===== config.mk =====
export PLATFORM = ihp-sg13g2
export DESIGN_NAME = spi_rx_pipe_buffer
export DESIGN_NICKNAME = d
export VERILOG_FILES = /design/src/rtl/spi_link_pkg.sv /design/src/rtl/spi_word_fifo.sv /design/src/rtl/spi_rx_pipe_buffer.sv
export SDC_FILE = /design/constraint.sdc
export NUM_CORES = 1
export LEC_CHECK = 0
export BUFFER_PORTS_ARGS = -buffer_cell sg13g2_buf_2
export CAP_MARGIN = 10
export CORE_UTILIZATION = 40
export CTS_CLUSTER_DIAMETER = 200
export CTS_CLUSTER_SIZE = 5
export DETAILED_ROUTE_END_ITERATION = 10
export PLACE_DENSITY = 0.63
export SLEW_MARGIN = 20
export SYNTH_ARGS = -nofsm -noshare
export SYNTH_HDL_FRONTEND = slang
export SYNTH_HIERARCHICAL = 1
export SYNTH_SLANG_ARGS = --single-unit

===== constraint.sdc =====
create_clock -name clk -period 3.8 [get_ports clk]
set_clock_uncertainty 0.15 [all_clocks]
set_input_delay 0.57 -clock clk [delete_from_list [all_inputs] [get_ports clk]]
set_output_delay 0.57 -clock clk [all_outputs]
set_load 0.01 [all_outputs]

===== src/rtl/spi_link_pkg.sv =====
// Shared widths, default sizing and helper types for the SPI receive link.
package spi_link_pkg;
  localparam int unsigned SPI_WORD_W      = 32;
  localparam int unsigned PIPE_W          = 16;
  localparam int unsigned DEF_DEPTH       = 16;
  localparam int unsigned DEF_AW          = 4;
  localparam int unsigned DEF_BLOCK_WORDS = 8;
  localparam logic [15:0] OVF_SAT         = 16'hFFFF;

  typedef enum logic {
    HALF_LO = 1'b0,
    HALF_HI = 1'b1
  } half_sel_t;
endpackage


===== src/rtl/spi_word_fifo.sv =====
// Synchronous word FIFO with registered level/empty/full and async-read storage.
module spi_word_fifo
  import spi_link_pkg::*;
#(
  parameter int unsigned DEPTH = DEF_DEPTH,
  parameter int unsigned AW    = DEF_AW,
  parameter int unsigned W     = SPI_WORD_W
) (
  input  logic         clk,
  input  logic         reset_n,
  input  logic         clear,
  input  logic         push,
  input  logic         pop,
  input  logic [W-1:0] wdata,
  output logic [W-1:0] rdata,
  output logic [AW:0]  level,
  output logic         empty,
  output logic         full
);
  localparam logic [AW:0] FULL_LVL = (AW+1)'(DEPTH);

  logic [W-1:0]  mem [DEPTH];
  logic [AW-1:0] wr_ptr;
  logic [AW-1:0] rd_ptr;
  logic          do_push;
  logic          do_pop;
  logic [AW:0]   level_nxt;

  // A push into a full FIFO is still accepted when the head leaves in the same cycle.
  assign do_pop  = pop & ~empty;
  assign do_push = push & (~full | do_pop);
  assign rdata   = mem[rd_ptr];

  always_comb begin
    level_nxt = level;
    case ({do_push, do_pop})
      2'b10:   level_nxt = level + 1'b1;
      2'b01:   level_nxt = level - 1'b1;
      default: level_nxt = level;
    endcase
  end

  always_ff @(posedge clk or negedge reset_n) begin
    if (!reset_n) begin
      wr_ptr <= '0;
      rd_ptr <= '0;
      level  <= '0;
      empty  <= 1'b1;
      full   <= 1'b0;
    end else if (clear) begin
      wr_ptr <= '0;
      rd_ptr <= '0;
      level  <= '0;
      empty  <= 1'b1;
      full   <= 1'b0;
    end else begin
      if (do_push) wr_ptr <= wr_ptr + 1'b1;
      if (do_pop)  rd_ptr <= rd_ptr + 1'b1;
      level <= level_nxt;
      empty <= (level_nxt == '0);
      full  <= (level_nxt == FULL_LVL);
    end
  end

  always_ff @(posedge clk) begin
    if (do_push && !clear) mem[wr_ptr] <= wdata;
  end
endmodule


===== src/rtl/spi_rx_pipe_buffer.sv =====
// Captures SPI slave words on rdy rising edges and streams them out as 16-bit halves.
module spi_rx_pipe_buffer
  import spi_link_pkg::*;
#(
  parameter int unsigned DEPTH       = DEF_DEPTH,
  parameter int unsigned AW          = DEF_AW,
  parameter int unsigned BLOCK_WORDS = DEF_BLOCK_WORDS
) (
  input  logic                  clk,
  input  logic                  reset_n,
  input  logic                  clear,
  input  logic [SPI_WORD_W-1:0] rx_word,
  input  logic                  rx_rdy,
  input  logic                  rd_en,
  output logic [PIPE_W-1:0]     dout,
  output logic                  empty,
  output logic                  full,
  output logic                  pipe_ready,
  output logic [AW:0]           level,
  output logic [31:0]           frame_cnt,
  output logic [15:0]           overflow_cnt
);
  localparam logic [AW:0] BLK_LVL = (AW+1)'(BLOCK_WORDS);

  logic                  rdy_d;
  half_sel_t             half_sel;
  logic                  wr_stb;
  logic                  pop;
  logic                  accept;
  logic                  drop;
  logic [SPI_WORD_W-1:0] head;

  assign wr_stb = rx_rdy & ~rdy_d;
  assign pop    = rd_en & ~empty & (half_sel == HALF_HI);
  assign accept = wr_stb & (~full | pop);
  assign drop   = wr_stb & full & ~pop;

  spi_word_fifo #(
    .DEPTH (DEPTH),
    .AW    (AW),
    .W     (SPI_WORD_W)
  ) u_fifo (
    .clk     (clk),
    .reset_n (reset_n),
    .clear   (clear),
    .push    (wr_stb),
    .pop     (pop),
    .wdata   (rx_word),
    .rdata   (head),
    .level   (level),
    .empty   (empty),
    .full    (full)
  );

  always_comb begin
    dout = '0;
    if (!empty) dout = (half_sel == HALF_HI) ? head[31:16] : head[15:0];
  end

  always_ff @(posedge clk or negedge reset_n) begin
    if (!reset_n) begin
      rdy_d        <= 1'b0;
      half_sel     <= HALF_LO;
      frame_cnt    <= '0;
      overflow_cnt <= '0;
      pipe_ready   <= 1'b0;
    end else begin
      rdy_d <= rx_rdy;
      if (clear) begin
        half_sel     <= HALF_LO;
        frame_cnt    <= '0;
        overflow_cnt <= '0;
        pipe_ready   <= 1'b0;
      end else begin
        if (rd_en && !empty) half_sel <= (half_sel == HALF_HI) ? HALF_LO : HALF_HI;
        if (accept) frame_cnt <= frame_cnt + 32'd1;
        if (drop && overflow_cnt != OVF_SAT) overflow_cnt <= overflow_cnt + 16'd1;
        // Hold ready through the high half so a block never ends mid-word.
        pipe_ready <= (level >= BLK_LVL) | (pipe_ready & (half_sel == HALF_HI));
      end
    end
  end
endmodule

# After elaboration in Yosys (flattened, before gate mapping)
# Memory sizes are Yosys's and may differ from the RTL's.
# Cells that the tools add are included.
[word_totals]
output_inout_bits = 72
elab_cells = 69
reg_bits = 66
inputBits = 37
mem_count = 1
ram_bits = 512
[memory_table]
columns = ["name", "depth", "word_bits", "rd", "rd_ports_with_merged_regs", "write_ports", "line_no", "rtl"]
rows = [
  ["u_fifo.mem", 16, 32, 1, 0, 1, "spi_word_fifo.sv:22", "logic [W-1:0] mem [DEPTH];"],
]
[op_classes]
muxes = 20
n_eq_ne = 4
add_sub_neg = 6
reduce_logical = 11
n_lt_le_gt_ge = 1
bitwise = 16
[op_table]
columns = ["cell", "n"]
rows = [
  ["two-way mux 16 bit", 4],
  ["two-way mux 32 bit", 2],
  ["adder 32 x 1 -> 32 bit (second input constant)", 1],
  ["adder 16 x 1 -> 16 bit (second input constant)", 1],
  ["two-way mux 4 bit", 4],
  ["inequality test 16 bit (second input constant)", 1],
  ["case mux 5 bit (2 select lines)", 1],
  ["nonzero test 2 bit", 5],
  ["AND 1 bit", 9],
  ["adder 4 x 1 -> 4 bit (second input constant)", 2],
  ["two-way mux 1 bit", 8],
  ["adder 5 x 1 -> 5 bit (second input constant)", 1],
  ["== test 5 bit (second input constant)", 1],
  [">= comparator 5 x 4 -> 1 bit (second input constant)", 1],
  ["zero test 5 bit", 1],
  ["two-way mux 5 bit", 1],
  ["subtractor 5 x 1 -> 5 bit (second input constant)", 1],
  ["NOT 1 bit", 4],
  ["logical AND 1 bit", 3],
  ["bitwise OR 1 bit", 3],
  ["== test 2 x 1 -> 1 bit (second input constant)", 1],
  ["== test 2 bit (second input constant)", 1],
  ["zero test 1 bit", 2],
]

# Longest topological paths before layout
# Gate-level depths: netlist (run 1).
[logic_depth]
depth_word = 10
mapped_depth = 13
ltp_nobuf = 8

# Cells and area by module
# Netlist (run 1), hierarchy kept.
[by_module_without_submodules]
columns = ["module", "cells_per_inst", "n_inst", "seq_area_each_um2", "area_each_um2"]
rows = [
  ["spi_word_fifo", 1661, 1, 25817.1, 45052.5],
  ["spi_rx_pipe_buffer", 342, 1, 2498.4, 5312.6],
]

# Worst setup path after synthesis (run 1)
# Ideal clock, no wire load.
[synth_timing]
path_kind = "in2reg"
startpoint = "input rd_en"
endpoint = "memory u_fifo/mem[9][10] (netlist bit)"
arrival_ns = 1.628
slack_ns = 1.904
setup_time_ns = 0.118
t_required_ns = 3.532
path_buffers = 4
stages = 11
path_cell_list = "nand3b_1 -> inv_1 -> nand2_2 -> a21oi_2 -> buf_8 -> and2_2 -> buf_8 -> nand3_1 -> buf_8 -> buf_16 -> mux2_1"
[synth_between]
elab_chain_cells = 8
[synth_rtl]
columns = ["element", "line_no", "rtl"]
rows = [
  ["start: declaration", "spi_rx_pipe_buffer.sv:14", "input logic rd_en,"],
  ["AND 1 bit (2 in a row)", "spi_rx_pipe_buffer.sv:34", "assign pop = rd_en & ~empty & (half_sel == HALF_HI);"],
  ["via pop", "spi_rx_pipe_buffer.sv:28", "logic pop;"],
  ["AND 1 bit", "spi_word_fifo.sv:30", "assign do_pop = pop & ~empty;"],
  ["bitwise OR 1 bit", "spi_word_fifo.sv:31", "assign do_push = push & (~full | do_pop);"],
  ["AND 1 bit", "spi_word_fifo.sv:31", ""],
  ["logical AND 1 bit", "spi_word_fifo.sv:66", "if (do_push && !clear) mem[wr_ptr] <= wdata;"],
  ["two-way mux 1 bit", "spi_word_fifo.sv:66", ""],
  ["two-way mux 1 bit (not written as such)", "spi_word_fifo.sv:66", ""],
  ["end: declaration", "spi_word_fifo.sv:22", ""],
]
# The timed path passes the listed nets, and every way through them passes these cells.

# Worst setup path in the final report (run 1)
[layout_timing]
startpoint = "register u_fifo.rd_ptr[0]"
endpoint = "output dout[14]"
[layout_between]
elab_chain_cells = 3
[layout_rtl]
columns = ["element", "line_no", "rtl"]
rows = [
  ["start: declaration", "spi_word_fifo.sv:24", "logic [AW-1:0] rd_ptr;"],
  ["start signal: assignment", "spi_word_fifo.sv:58", "if (do_pop) rd_ptr <= rd_ptr + 1'b1;"],
  ["memory read (16 x 32 bit)", "--", ""],
  ["via head[14]", "spi_rx_pipe_buffer.sv:31", "logic [SPI_WORD_W-1:0] head;"],
  ["two-way mux 16 bit (2 in a row)", "spi_rx_pipe_buffer.sv:57", "if (!empty) dout = (half_sel == HALF_HI) ? head[31:16] : head[15:0];"],
  ["end: declaration", "spi_rx_pipe_buffer.sv:15", "output logic [PIPE_W-1:0] dout,"],
]
# The timed path passes the listed nets, and every way through them passes these cells.

==> impl_results.md, run 1 <==
* Vias in the first global route at 18800
* Worst reg2reg path startpoint: u_fifo/empty$_DFF_PN1_
* GRT Overall Usage at 0.0851
* Layout Cells excl Fill at 2817
* Post-CTS sizing at 0
* Avg Vias per Cell at 6.14
* Setup TNS at 0 ns
* Max-fanout violation count at 1
* Post-DP HPWL at 72600 µm
* Num tapcells at 0
* Synth Cell Area at about 50000 µm²
* DRC at 0
* Min-delay src: u_fifo/mem[13][7]$_DFFE_PP_
* Maximum vdd ir drop at between 5 and 6 mV
* Layout area overhead at 22.8%
* Lkg Pwr at 4.40 µW
* Critical path's top delay family: buffers and inverters
* Final hold violations at 0
* TritonCTS clock tree: done
* Hold WC Path Type: flop to flop
* Dpl cells at around 2600
* Slowest Stage Delay on Critical Path at a little over 0.4 ns
* CTS max path bufs at 4
* Status: complete, but fails checks
* Die Height at between 300 and 400 µm
* Clock slew at reported path FFs at about 0.02 ns
* Final net count at 2843
* Initial antenna violation count at 0
* Ant diodes at 0
* Distinct cells, synth at 40
* Final period utilization at 0.839
* R2R depth at 10
* CP required at between 3 and 4 ns
* PD cells at between 200 and 300 nW/µm²
* Sequential share of the synthesized area at 0.562
* Relative slew slack at 0.697
* CTS HTree Levels at 5
* DRT iter0 DRCs at around 820
* Total CTS buffers at about 170
* Core Rows at 93
* Ratio of cells with drive above 1 in the final layout at 0.116
* Top layer in use: Metal5
* Postcts setup bufs at 0
* CTS root buffer: buf_16
* Buffers on Ports at between 100 and 150
* Largest net degree at the start of global routing at 17
* Slowest cell on the critical path: buf_1
* First-pass GRT wire length at around 150000 µm
* Cells after Synth at ~2000
* Drt pass-1 iters at 5
* Worst path cell trace: buf_1 -> buf_1 -> buf_1 -> mux4_1 -> a22oi_1 -> nand2_1 -> nand2b_1 -> a21oi_1 -> buf_2
* Final Hold Slack at between 0.15 and 0.2 ns
* WL/cell at 35.5 µm
* Setup slack, reg-to-reg at between 1 and 1.5 ns
* IO Pins at approximately 110
* Die width at 390 µm
* WP buf/inv at 4
* Antenna-violating nets left at 0
* Hold path depth at 1
* DR WL Metal4 at about 1800 µm
* Crit path max fanout at 8
* Syn Area/Cell at roughly 25 µm²
* F_max at about 310 MHz
* Setup CP Type: flop to output pin
* WL final at between 90000 and 100000 µm
* Wl on Metal2 at approximately 53000 µm
* Yosys warnings at 4
* Failing checks: max-fanout violations
* Tot Pwr at 18400 µW
* Final Setup Violations at 0
* Reg-to-Reg End: u_fifo/mem[12][2]$_DFFE_PP_
* Startpoint types: flop
* Tmin final at 3.19 ns
* Vias at ~17000
* Worst Hold Path EP: u_fifo/mem[13][7]$_DFFE_PP_
* Crit end category: output pin
* RSZ-0062 raised after global routing: no
* CTS sink count at between 500 and 600
* Layout fillers at 6585
* Grt ovf at 0
* Initial core utilization at 0.404
* Seq cells post-synth at between 500 and 600
* Ys flop type: dfrbpq_1
* Skew-Pair Late Insertion Delay at about 0.40 ns
* Worst-Margin Slew at roughly 0.76 ns
* Core Region at about 120000 µm²
* Critical Path AT at around 2.5 ns
* Die area at ~150000 µm²
* Cts hold-fix bufs at 0
* Critical Path Most Common Cell: buf_1
* Max Slew Vio Count at 0
* Max Cap Viol at 0
* Wire length on Metal3 at approximately 45000 µm
* RD Place Congestion at roughly 0.47
cell usage after synthesis (18+ instances only):
cell	number	area [µm²]
a21oi_1	60	544
a22oi_1	72	781
buf_1	110	798
buf_16	18	816
buf_2	38	345
buf_4	24	348
buf_8	32	755
dfrbpq_1	578	28300
mux2_1	521	9450
mux4_1	106	4040
nand2_1	74	537
nand2b_1	44	399
nand3_1	42	381
nor2_1	53	385
nor2b_1	41	372
o21ai_1	42	381
layout by cell type (no fill, tap or decap), types with 2 or more instances in the layout:
| cell type | instances |
|---|---|
| and3_1 | 2 |
| nand2b_1 | 44 |
| buf_16 | 177 |
| nand2_1 | 74 |
| tiehi | 512 |
| buf_4 | 4 |
| or3_1 | 10 |
| nand2_2 | 3 |
| nand3_1 | 42 |
| a22oi_1 | 72 |
| nor4_1 | 8 |
| nor2_1 | 53 |
| xor2_1 | 17 |
| buf_2 | 129 |
| and4_1 | 9 |
| a21oi_2 | 3 |
| mux4_1 | 106 |
| nor4_2 | 4 |
| buf_1 | 213 |
| a21oi_1 | 60 |
| inv_1 | 17 |
| nand4_1 | 16 |
| a21o_1 | 4 |
| and2_1 | 14 |
| nor3_1 | 15 |
| xnor2_1 | 15 |
| nor3_2 | 2 |
| dfrbpq_1 | 578 |
| mux2_1 | 521 |
| o21ai_1 | 42 |
| nor2b_1 | 41 |
report_power, final:
group | total, µW | internal (µW) | switching [µW]
logic | 614 | 294 | 320
registers | 8610 | 8530 | 76.8
clock network | 9230 | 6750 | 2470
total | 18400 | 15600 | 2870
worst reg2reg max path, stage by stage, from the launching register on:
cell,delay (ns)
dfrbpq_1,0.20
inv_1,0.16
nand3b_1,0.21
inv_1,0.09
nand2_2,0.11
a21oi_2,0.23
nand2_2,0.16
nor3_2,0.36
buf_1,0.36
buf_1,0.29
mux2_1,0.22
worst max-delay path by stage:
stage / cells past startpoint / slack, ns / startpoint / end
6_report: 9 / 0.61 / u_fifo/rd_ptr[0]$_DFFE_PN0P_ / dout[14]
5_1_grt: 10 / 0.35 / u_fifo/rd_ptr[2]$_DFFE_PN0P_ / dout[10]
4_1_cts: 9 / 0.55 / u_fifo/rd_ptr[0]$_DFFE_PN0P_ / dout[14]
3_5_place_dp: 9 / 0.84 / rd_en / u_fifo/mem[9][1]$_DFFE_PP_
3_3_place_gp: 9 / 0.91 / rd_en / u_fifo/mem[9][1]$_DFFE_PP_
2_1_floorplan: 11 / 1.90 / rd_en / u_fifo/mem[9][10]$_DFFE_PP_
metrics by stage:
step | worst slack (ns) | util | cell area [µm²]
floorplan | 1.90 | - | 54100
global placement | 0.911 | 0.432 | 53800
detailed placement | 0.845 | 0.432 | 53800
CTS | 0.548 | 0.496 | 61800
global route | 0.352 | 0.497 | 61800
finish | 0.610 | 0.497 | 61800
routing by layer:
metal   vias up  track usage
Metal3      264        0.139
Metal4        6      0.00127
Metal5        -            0
Metal2     8109        0.207
Metal1     8924            -
sequential cells by signal, summed over array words and instances, names as in the netlist, 4 cells and up:
name,cells
frame_cnt,32
overflow_cnt,16
u_fifo/level,5
u_fifo/mem,512
u_fifo/rd_ptr,4
u_fifo/wr_ptr,4
layout make-up:
| class | instances | area [µm²] | area share |
|---|---|---|---|
| Timing Repair Buffer | 347 | 2790 | 0.0451 |
| Inverter | 17 | 92.5 | 0.00150 |
| Tie cell | 512 | 3720 | 0.0601 |
| Multi-Input combinational cell | 1185 | 18900 | 0.305 |
| Sequential cell | 578 | 28300 | 0.458 |
| Clock inverter | 1 | 7.26 | 0.000117 |
| Clock buffer | 177 | 8030 | 0.130 |
kinds of logic after synthesis:
family	synth area share
other	0.000144
DFF	0.562
xor gates and xnor gates	0.00922
and+or+nand+nor	0.0621
muxes	0.268
buffers and inverters	0.0626
AOI/OAI and AO/OA	0.0358
Power figures use the tool's default switching activity.
==> run 2: changes to the inputs <==
- clock period: 3.8 -> 3.21 ns (I/O delays scaled with it)
==> impl_results.md, run 2 (synthesized netlist as in run 1, its figures left out) <==
* Status: complete, but fails checks (unchanged)
* Failing checks: max-fanout violations (unchanged)
* Total CTS buffers at 165 (unchanged)
* Die area at 152000 µm² (unchanged)
* Startpoint types: flop (unchanged)
* Final Setup Violations at 0 (unchanged)
* Worst-Margin Slew at 0.686 ns (was 0.759 ns)
* Initial antenna violation count at 0 (unchanged)
* Core Region at 125000 µm² (unchanged)
* Max reg flops at 512 (unchanged)
* Avg Vias per Cell at 6.12 (was 6.14)
* Largest reg by FF count: u_fifo/mem (unchanged)
* Reg-to-Reg End: u_fifo/mem[1][10]$_DFFE_PP_ (was u_fifo/mem[12][2]$_DFFE_PP_)
* Core Rows at 93 (unchanged)
* Final net count at 2873 (was 2843)
* Postcts setup bufs at 0 (unchanged)
* Ant diodes at 0 (unchanged)
* CTS HTree Levels at 5 (unchanged)
* CTS sink count at 578 (unchanged)
* Worst reg2reg path startpoint: u_fifo/empty$_DFF_PN1_ (unchanged)
* Final hold violations at 0 (unchanged)
* Layout Utilization at 0.498 (was 0.497)
* Critical Path AT at 2.29 ns (was 2.47 ns)
* First-pass GRT wire length at 150000 µm (was 149000 µm)
* Hold WC Path Type: input port to flop (was flop to flop)
* Tmin final at about 2.9 ns
* Largest net degree at the start of global routing at 17 (unchanged)
* Leading registers by flop count: u_fifo/mem: 512 flops, frame_cnt: 32 flops, overflow_cnt: 16 flops (unchanged)
* Maximum vdd ir drop at 6.61 mV (was 5.73 mV)
* PD cells at 352 nW/µm² (was 298 nW/µm²)
* Relative slew slack at 0.727 (was 0.697)
* CTS max path bufs at 4 (unchanged)
* Final period utilization at 0.910
* Layout area overhead at 23.2% (was 22.8%)
* Lkg Pwr at 4.39 µW (was 4.40 µW)
* Num tapcells at 0 (unchanged)
* Max-fanout violation count at 1 (unchanged)
* Setup TNS at 0 ns (unchanged)
* WL final at 101000 µm (was 99900 µm)
* DRC at 0 (unchanged)
* Skew-Pair Late Insertion Delay at 0.40 ns (about the same)
* Max Slew Vio Count at 0 (unchanged)
* Crit path max fanout at 8 (unchanged)
* Vias at 17400 (was 17300)
* CTS root buffer: buf_16 (unchanged)
* Setup CP Type: flop to output pin (unchanged)
* Final Cell Area at 62100 µm² (was 61800 µm²)
* Antenna-violating nets left at 0 (unchanged)
* Commonest non-fill, non-tap cell in the layout: dfrbpq_1 (unchanged)
* Dpl cells at 2668 (was 2638)
* RD Place Congestion at 0.468 (was 0.471)
* R2R depth at 10 (unchanged)
* Drt pass-1 iters at 4 (was 5)
* Grt ovf at 0 (unchanged)
* Max Cap Viol at 0 (unchanged)
* GRT Overall Usage at 0.0862 (was 0.0851)
* WL/cell at 35.5 µm (about the same)
* DP Area at 54000 µm² (was 53800 µm²)
* Setup slack, reg-to-reg at 0.87 ns (was 1.15 ns)
* Ratio of cells with drive above 1 in the final layout at 0.116 (about the same)
* Buffers on Ports at 108 (unchanged)
* Layout fillers at 6579 (was 6585)
* Worst Hold Path EP: u_fifo/mem[8][27]$_DFFE_PP_ (was u_fifo/mem[13][7]$_DFFE_PP_)
* Hold path depth at 2 (was 1)
* Min-delay src: rx_word[27] (was u_fifo/mem[13][7]$_DFFE_PP_)
* Most frequent cells in the layout: 578 x dfrbpq_1, 521 x mux2_1, 512 x tiehi (unchanged)
* Die width at 390 µm (unchanged)
* TritonCTS clock tree: done (unchanged)
* Layout Cells excl Fill at 2847 (was 2817)
* Vias in the first global route at 18900 (was 18800)
* Clock slew at reported path FFs at 0.02 ns (about the same)
* Final Hold Slack at 0.129 ns (was 0.161 ns)
* Initial core utilization at 0.404 (unchanged)
* DRT iter0 DRCs at 855 (was 815)
* Die Height at 390 µm (unchanged)
* Crit end category: output pin (unchanged)
* RSZ-0062 raised after global routing: no (unchanged)
* CP required at 2.58 ns (was 3.08 ns)
* IO Pins at 109 (unchanged)
* Post-DP HPWL at 74600 µm (was 72600 µm)
* F_max at around 340 MHz
-- run 2: report_power, final --
group          switching [µW]  internal (µW)  total (µW)
logic                     380            348         729
clock network            2950           8000       10900
registers                93.0          10100       10200
-- run 2: worst max path at each step --
| stage | endpoint | start | slack, ns |
|---|---|---|---|
| floorplan | u_fifo/mem[9][10]$_DFFE_PP_ | rd_en | 1.40 |
| global placement | u_fifo/mem[1][18]$_DFFE_PP_ | rd_en | 0.69 |
| detailed placement | u_fifo/mem[1][9]$_DFFE_PP_ | rd_en | 0.63 |
| CTS | dout[1] | u_fifo/rd_ptr[1]$_DFFE_PN0P_ | 0.23 |
| global route | dout[11] | u_fifo/rd_ptr[0]$_DFFE_PN0P_ | 0.07 |
| finish | dout[1] | u_fifo/rd_ptr[1]$_DFFE_PN0P_ | 0.29 |
-- run 2: critical path: stages, from the launching register on --
cell and delay [ns]:
dfrbpq_1 0.25, buf_4 0.19, buf_2 0.17, buf_1 0.26
mux4_1 0.31, a22oi_1 0.20, nand2_1 0.13, nand2_1 0.13
a21oi_1 0.13, buf_2 0.12
-- run 2: layer usage --
layer | track usage | vias to the layer above | wire length, µm
Metal5 | 0 | - | 0
Metal4 | 0.00108 | 0 | 1680
Metal3 | 0.138 | 243 | 44600
Metal2 | 0.213 | 8216 | 54900
Metal1 | - | 8971 | -
-- run 2: area by class of cell --
type	instances	area (µm²)	share of cell area
clock buffer	177	8030	0.129
clock inverter	1	7.26	0.000117
inverter	17	92.5	0.00149
multi-input combinational	1185	18900	0.304
sequential	578	28300	0.456
tie	512	3720	0.0599
timing repair buffer	377	3020	0.0487
-- run 2: timing repair --
action | 4_1_cts | 5_1_grt
gates resized for setup | 0 | 0
hold endpoints to repair | 1 | 0
hold buffers | 1 | 0
-- run 2: per-stage QoR --
stage / power (µW) / setup slack [ns]
floorplan: 10700 / 1.40
global placement: 11000 / 0.690
detailed placement: 11000 / 0.630
CTS: 21900 / 0.226
global route: 22300 / 0.0651
finish: 21900 / 0.288
==> run 3: changes to the inputs <==
- CORE_MARGIN: unset -> 30
==> impl_results.md, run 3 (synthesized netlist as in run 1, its figures left out) <==
* Failing checks: max-fanout violations (unchanged)
* Layout area overhead at 23.4% (was 23.2%)
* Die Height at 415 µm (was 390 µm)
* PD cells at 351 nW/µm² (was 352 nW/µm²)
* CTS max path bufs at 4 (unchanged)
* RD Place Congestion at 0.488 (was 0.468)
* Total CTS buffers at 165 (unchanged)
* Relative slew slack at 0.724 (was 0.727)
* CTS sink count at 578 (unchanged)
* DRT iter0 DRCs at 925 (was 855)
* Worst-Margin Slew at 0.693 ns (was 0.686 ns)
* Num tapcells at 0 (unchanged)
* Final net count at 2874 (was 2873)
* Die area at 172000 µm² (was 152000 µm²)
* Max Slew Vio Count at 0 (unchanged)
* Critical Path Most Common Cell: buf_1
* Vias in the first global route at 18800 (was 18900)
* Critical path's top delay family: buffers and inverters (unchanged)
* WL final at 102000 µm (was 101000 µm)
* Tot Pwr at 21800 µW (was 21900 µW)
* Slowest Stage Delay on Critical Path at 0.39 ns (was 0.31 ns)
* Worst path cell trace: buf_1 -> buf_1 -> mux4_1 -> a22oi_1 -> nand2_1 -> nand2b_1 -> a21oi_1 -> buf_2 (was buf_4 -> buf_2 -> buf_1 -> mux4_1 -> a22oi_1 -> nand2_1 -> nand2_1 -> a21oi_1 -> buf_2)
* Postcts setup bufs at 0 (unchanged)
* Final hold violations at 0 (unchanged)
* Ant diodes at 0 (unchanged)
* Skew-Pair Late Insertion Delay at 0.39 ns (was 0.40 ns)
* Initial core utilization at 0.404 (unchanged)
* Core Rows at 93 (unchanged)
* Buffers on Ports at 108 (unchanged)
* Final Setup Violations at 0 (unchanged)
* Dpl cells at 2665 (was 2668)
* Die width at 415 µm (was 390 µm)
* Register Area at 28300 µm² (unchanged)
* Layout fillers at 6535 (was 6579)
* DRC at 0 (unchanged)
* Max reg flops at 512 (unchanged)
* WL/cell at 35.7 µm (was 35.5 µm)
* Max Cap Viol at 0 (unchanged)
* Lkg Pwr at 4.39 µW (about the same)
* Leading registers by flop count: u_fifo/mem: 512 flops, frame_cnt: 32 flops, overflow_cnt: 16 flops (unchanged)
* Grt ovf at 0 (unchanged)
* Critical Path AT at 2.27 ns (was 2.29 ns)
* CP required at 2.58 ns (about the same)
* Final period utilization at 0.903 (was 0.910)
* Avg Vias per Cell at 6.12 (about the same)
* Maximum vdd ir drop at 24.5 mV (was 6.61 mV)
* RSZ-0062 raised after global routing: no (unchanged)
* F_max at 345 MHz (was 342 MHz)
* Max-fanout violation count at 1 (unchanged)
* Crit end category: output pin (unchanged)
* GRT Overall Usage at 0.0768 (was 0.0862)
* Setup TNS at 0 ns (unchanged)
* Vias at 17400 (about the same)
* Startpoint types: flop (unchanged)
* Largest net degree at the start of global routing at 17 (unchanged)
* CTS HTree Levels at 5 (unchanged)
* Tmin final at 2.90 ns (was 2.92 ns)
* Antenna-violating nets left at 0 (unchanged)
* Ratio of cells with drive above 1 in the final layout at 0.122 (was 0.116)
* Status: complete, but fails checks (unchanged)
* Post-DP HPWL at 75200 µm (was 74600 µm)
* IO Pins at 109 (unchanged)
* Area of the multi-input gates at 18900 µm² (about the same)
* Hold WC Path Type: input port to flop (unchanged)
* First-pass GRT wire length at 151000 µm (was 150000 µm)
* Initial antenna violation count at 0 (unchanged)
* Setup CP Type: flop to output pin (unchanged)
* CTS root buffer: buf_16 (unchanged)
* Commonest non-fill, non-tap cell in the layout: dfrbpq_1 (unchanged)
* Crit path max fanout at 8 (unchanged)
* Layout Cells excl Fill at 2848 (was 2847)
* Clock slew at reported path FFs at 0.02 ns (about the same)
* Largest reg by FF count: u_fifo/mem (unchanged)
* Core Region at 125000 µm² (unchanged)
* Slowest cell on the critical path: buf_1 (was mux4_1)
* Drt pass-1 iters at 5 (was 4)
* Most frequent cells in the layout: 578 x dfrbpq_1, 521 x mux2_1, 512 x tiehi (unchanged)
* TritonCTS clock tree: done (unchanged)
* WP buf/inv at 3 (was 4)
## run 3: final cells by class
type                            count  share of cell area
Sequential cell                   578               0.455
Multi-Input combinational cell   1185               0.304
Clock buffer                      177               0.129
Tie cell                          512              0.0598
Timing Repair Buffer              378              0.0501
Inverter                           17             0.00149
Clock inverter                      1            0.000117
## run 3: metal layers
layer / wire length, µm / global-route usage / vias to the layer above
Metal1: - / - / 8976
Metal2: 56000 / 0.192 / 8195
Metal3: 44300 / 0.122 / 258
Metal4: 1390 / 0.0000243 / 0
Metal5: 0 / 0 / -
## run 3: report_power, final
part	switching, µW	total, µW	internal (µW)
registers	91.7	10200	10100
clock network	2920	10900	8000
logic	377	727	350
total	3380	21800	18400
## run 3: final timing paths
path / slack (ns) / depth (start not counted) / start / endpoint
max reg2reg: 0.75 / 9 / u_fifo/empty$_DFF_PN1_ / u_fifo/mem[3][15]$_DFFE_PP_
max in group asynchronous: 1.98 / 4 / reset_n / frame_cnt[9]$_DFFE_PN0P_
max: 0.31 / 8 / u_fifo/rd_ptr[1]$_DFFE_PN0P_ / dout[8]
min in group asynchronous: 0.19 / 1 / reset_n / overflow_cnt[1]$_DFFE_PN0P_
min: 0.14 / 2 / rx_word[14] / u_fifo/mem[9][14]$_DFFE_PP_
min reg2reg: 0.15 / 2 / pipe_ready$_DFF_PN0_ / pipe_ready$_DFF_PN0_
## run 3: timing repair
item,CTS,global route
hold buffers,1,4
resized for setup,0,1
endpoints found under the hold margin,1,4
setup endpoints to repair,0,2
## run 3: metrics by stage
step / util / hold WS, ns / cell area, µm² / worst slack (ns)
floorplan: - / 0.147 / 54100 / 1.40
global placement: 0.434 / 0.138 / 54000 / 0.627
detailed placement: 0.434 / 0.147 / 54000 / 0.606
CTS: 0.499 / 0.0516 / 62100 / 0.141
global route: 0.499 / 0.0105 / 62200 / 0.0791
finish: 0.499 / 0.140 / 62200 / 0.312
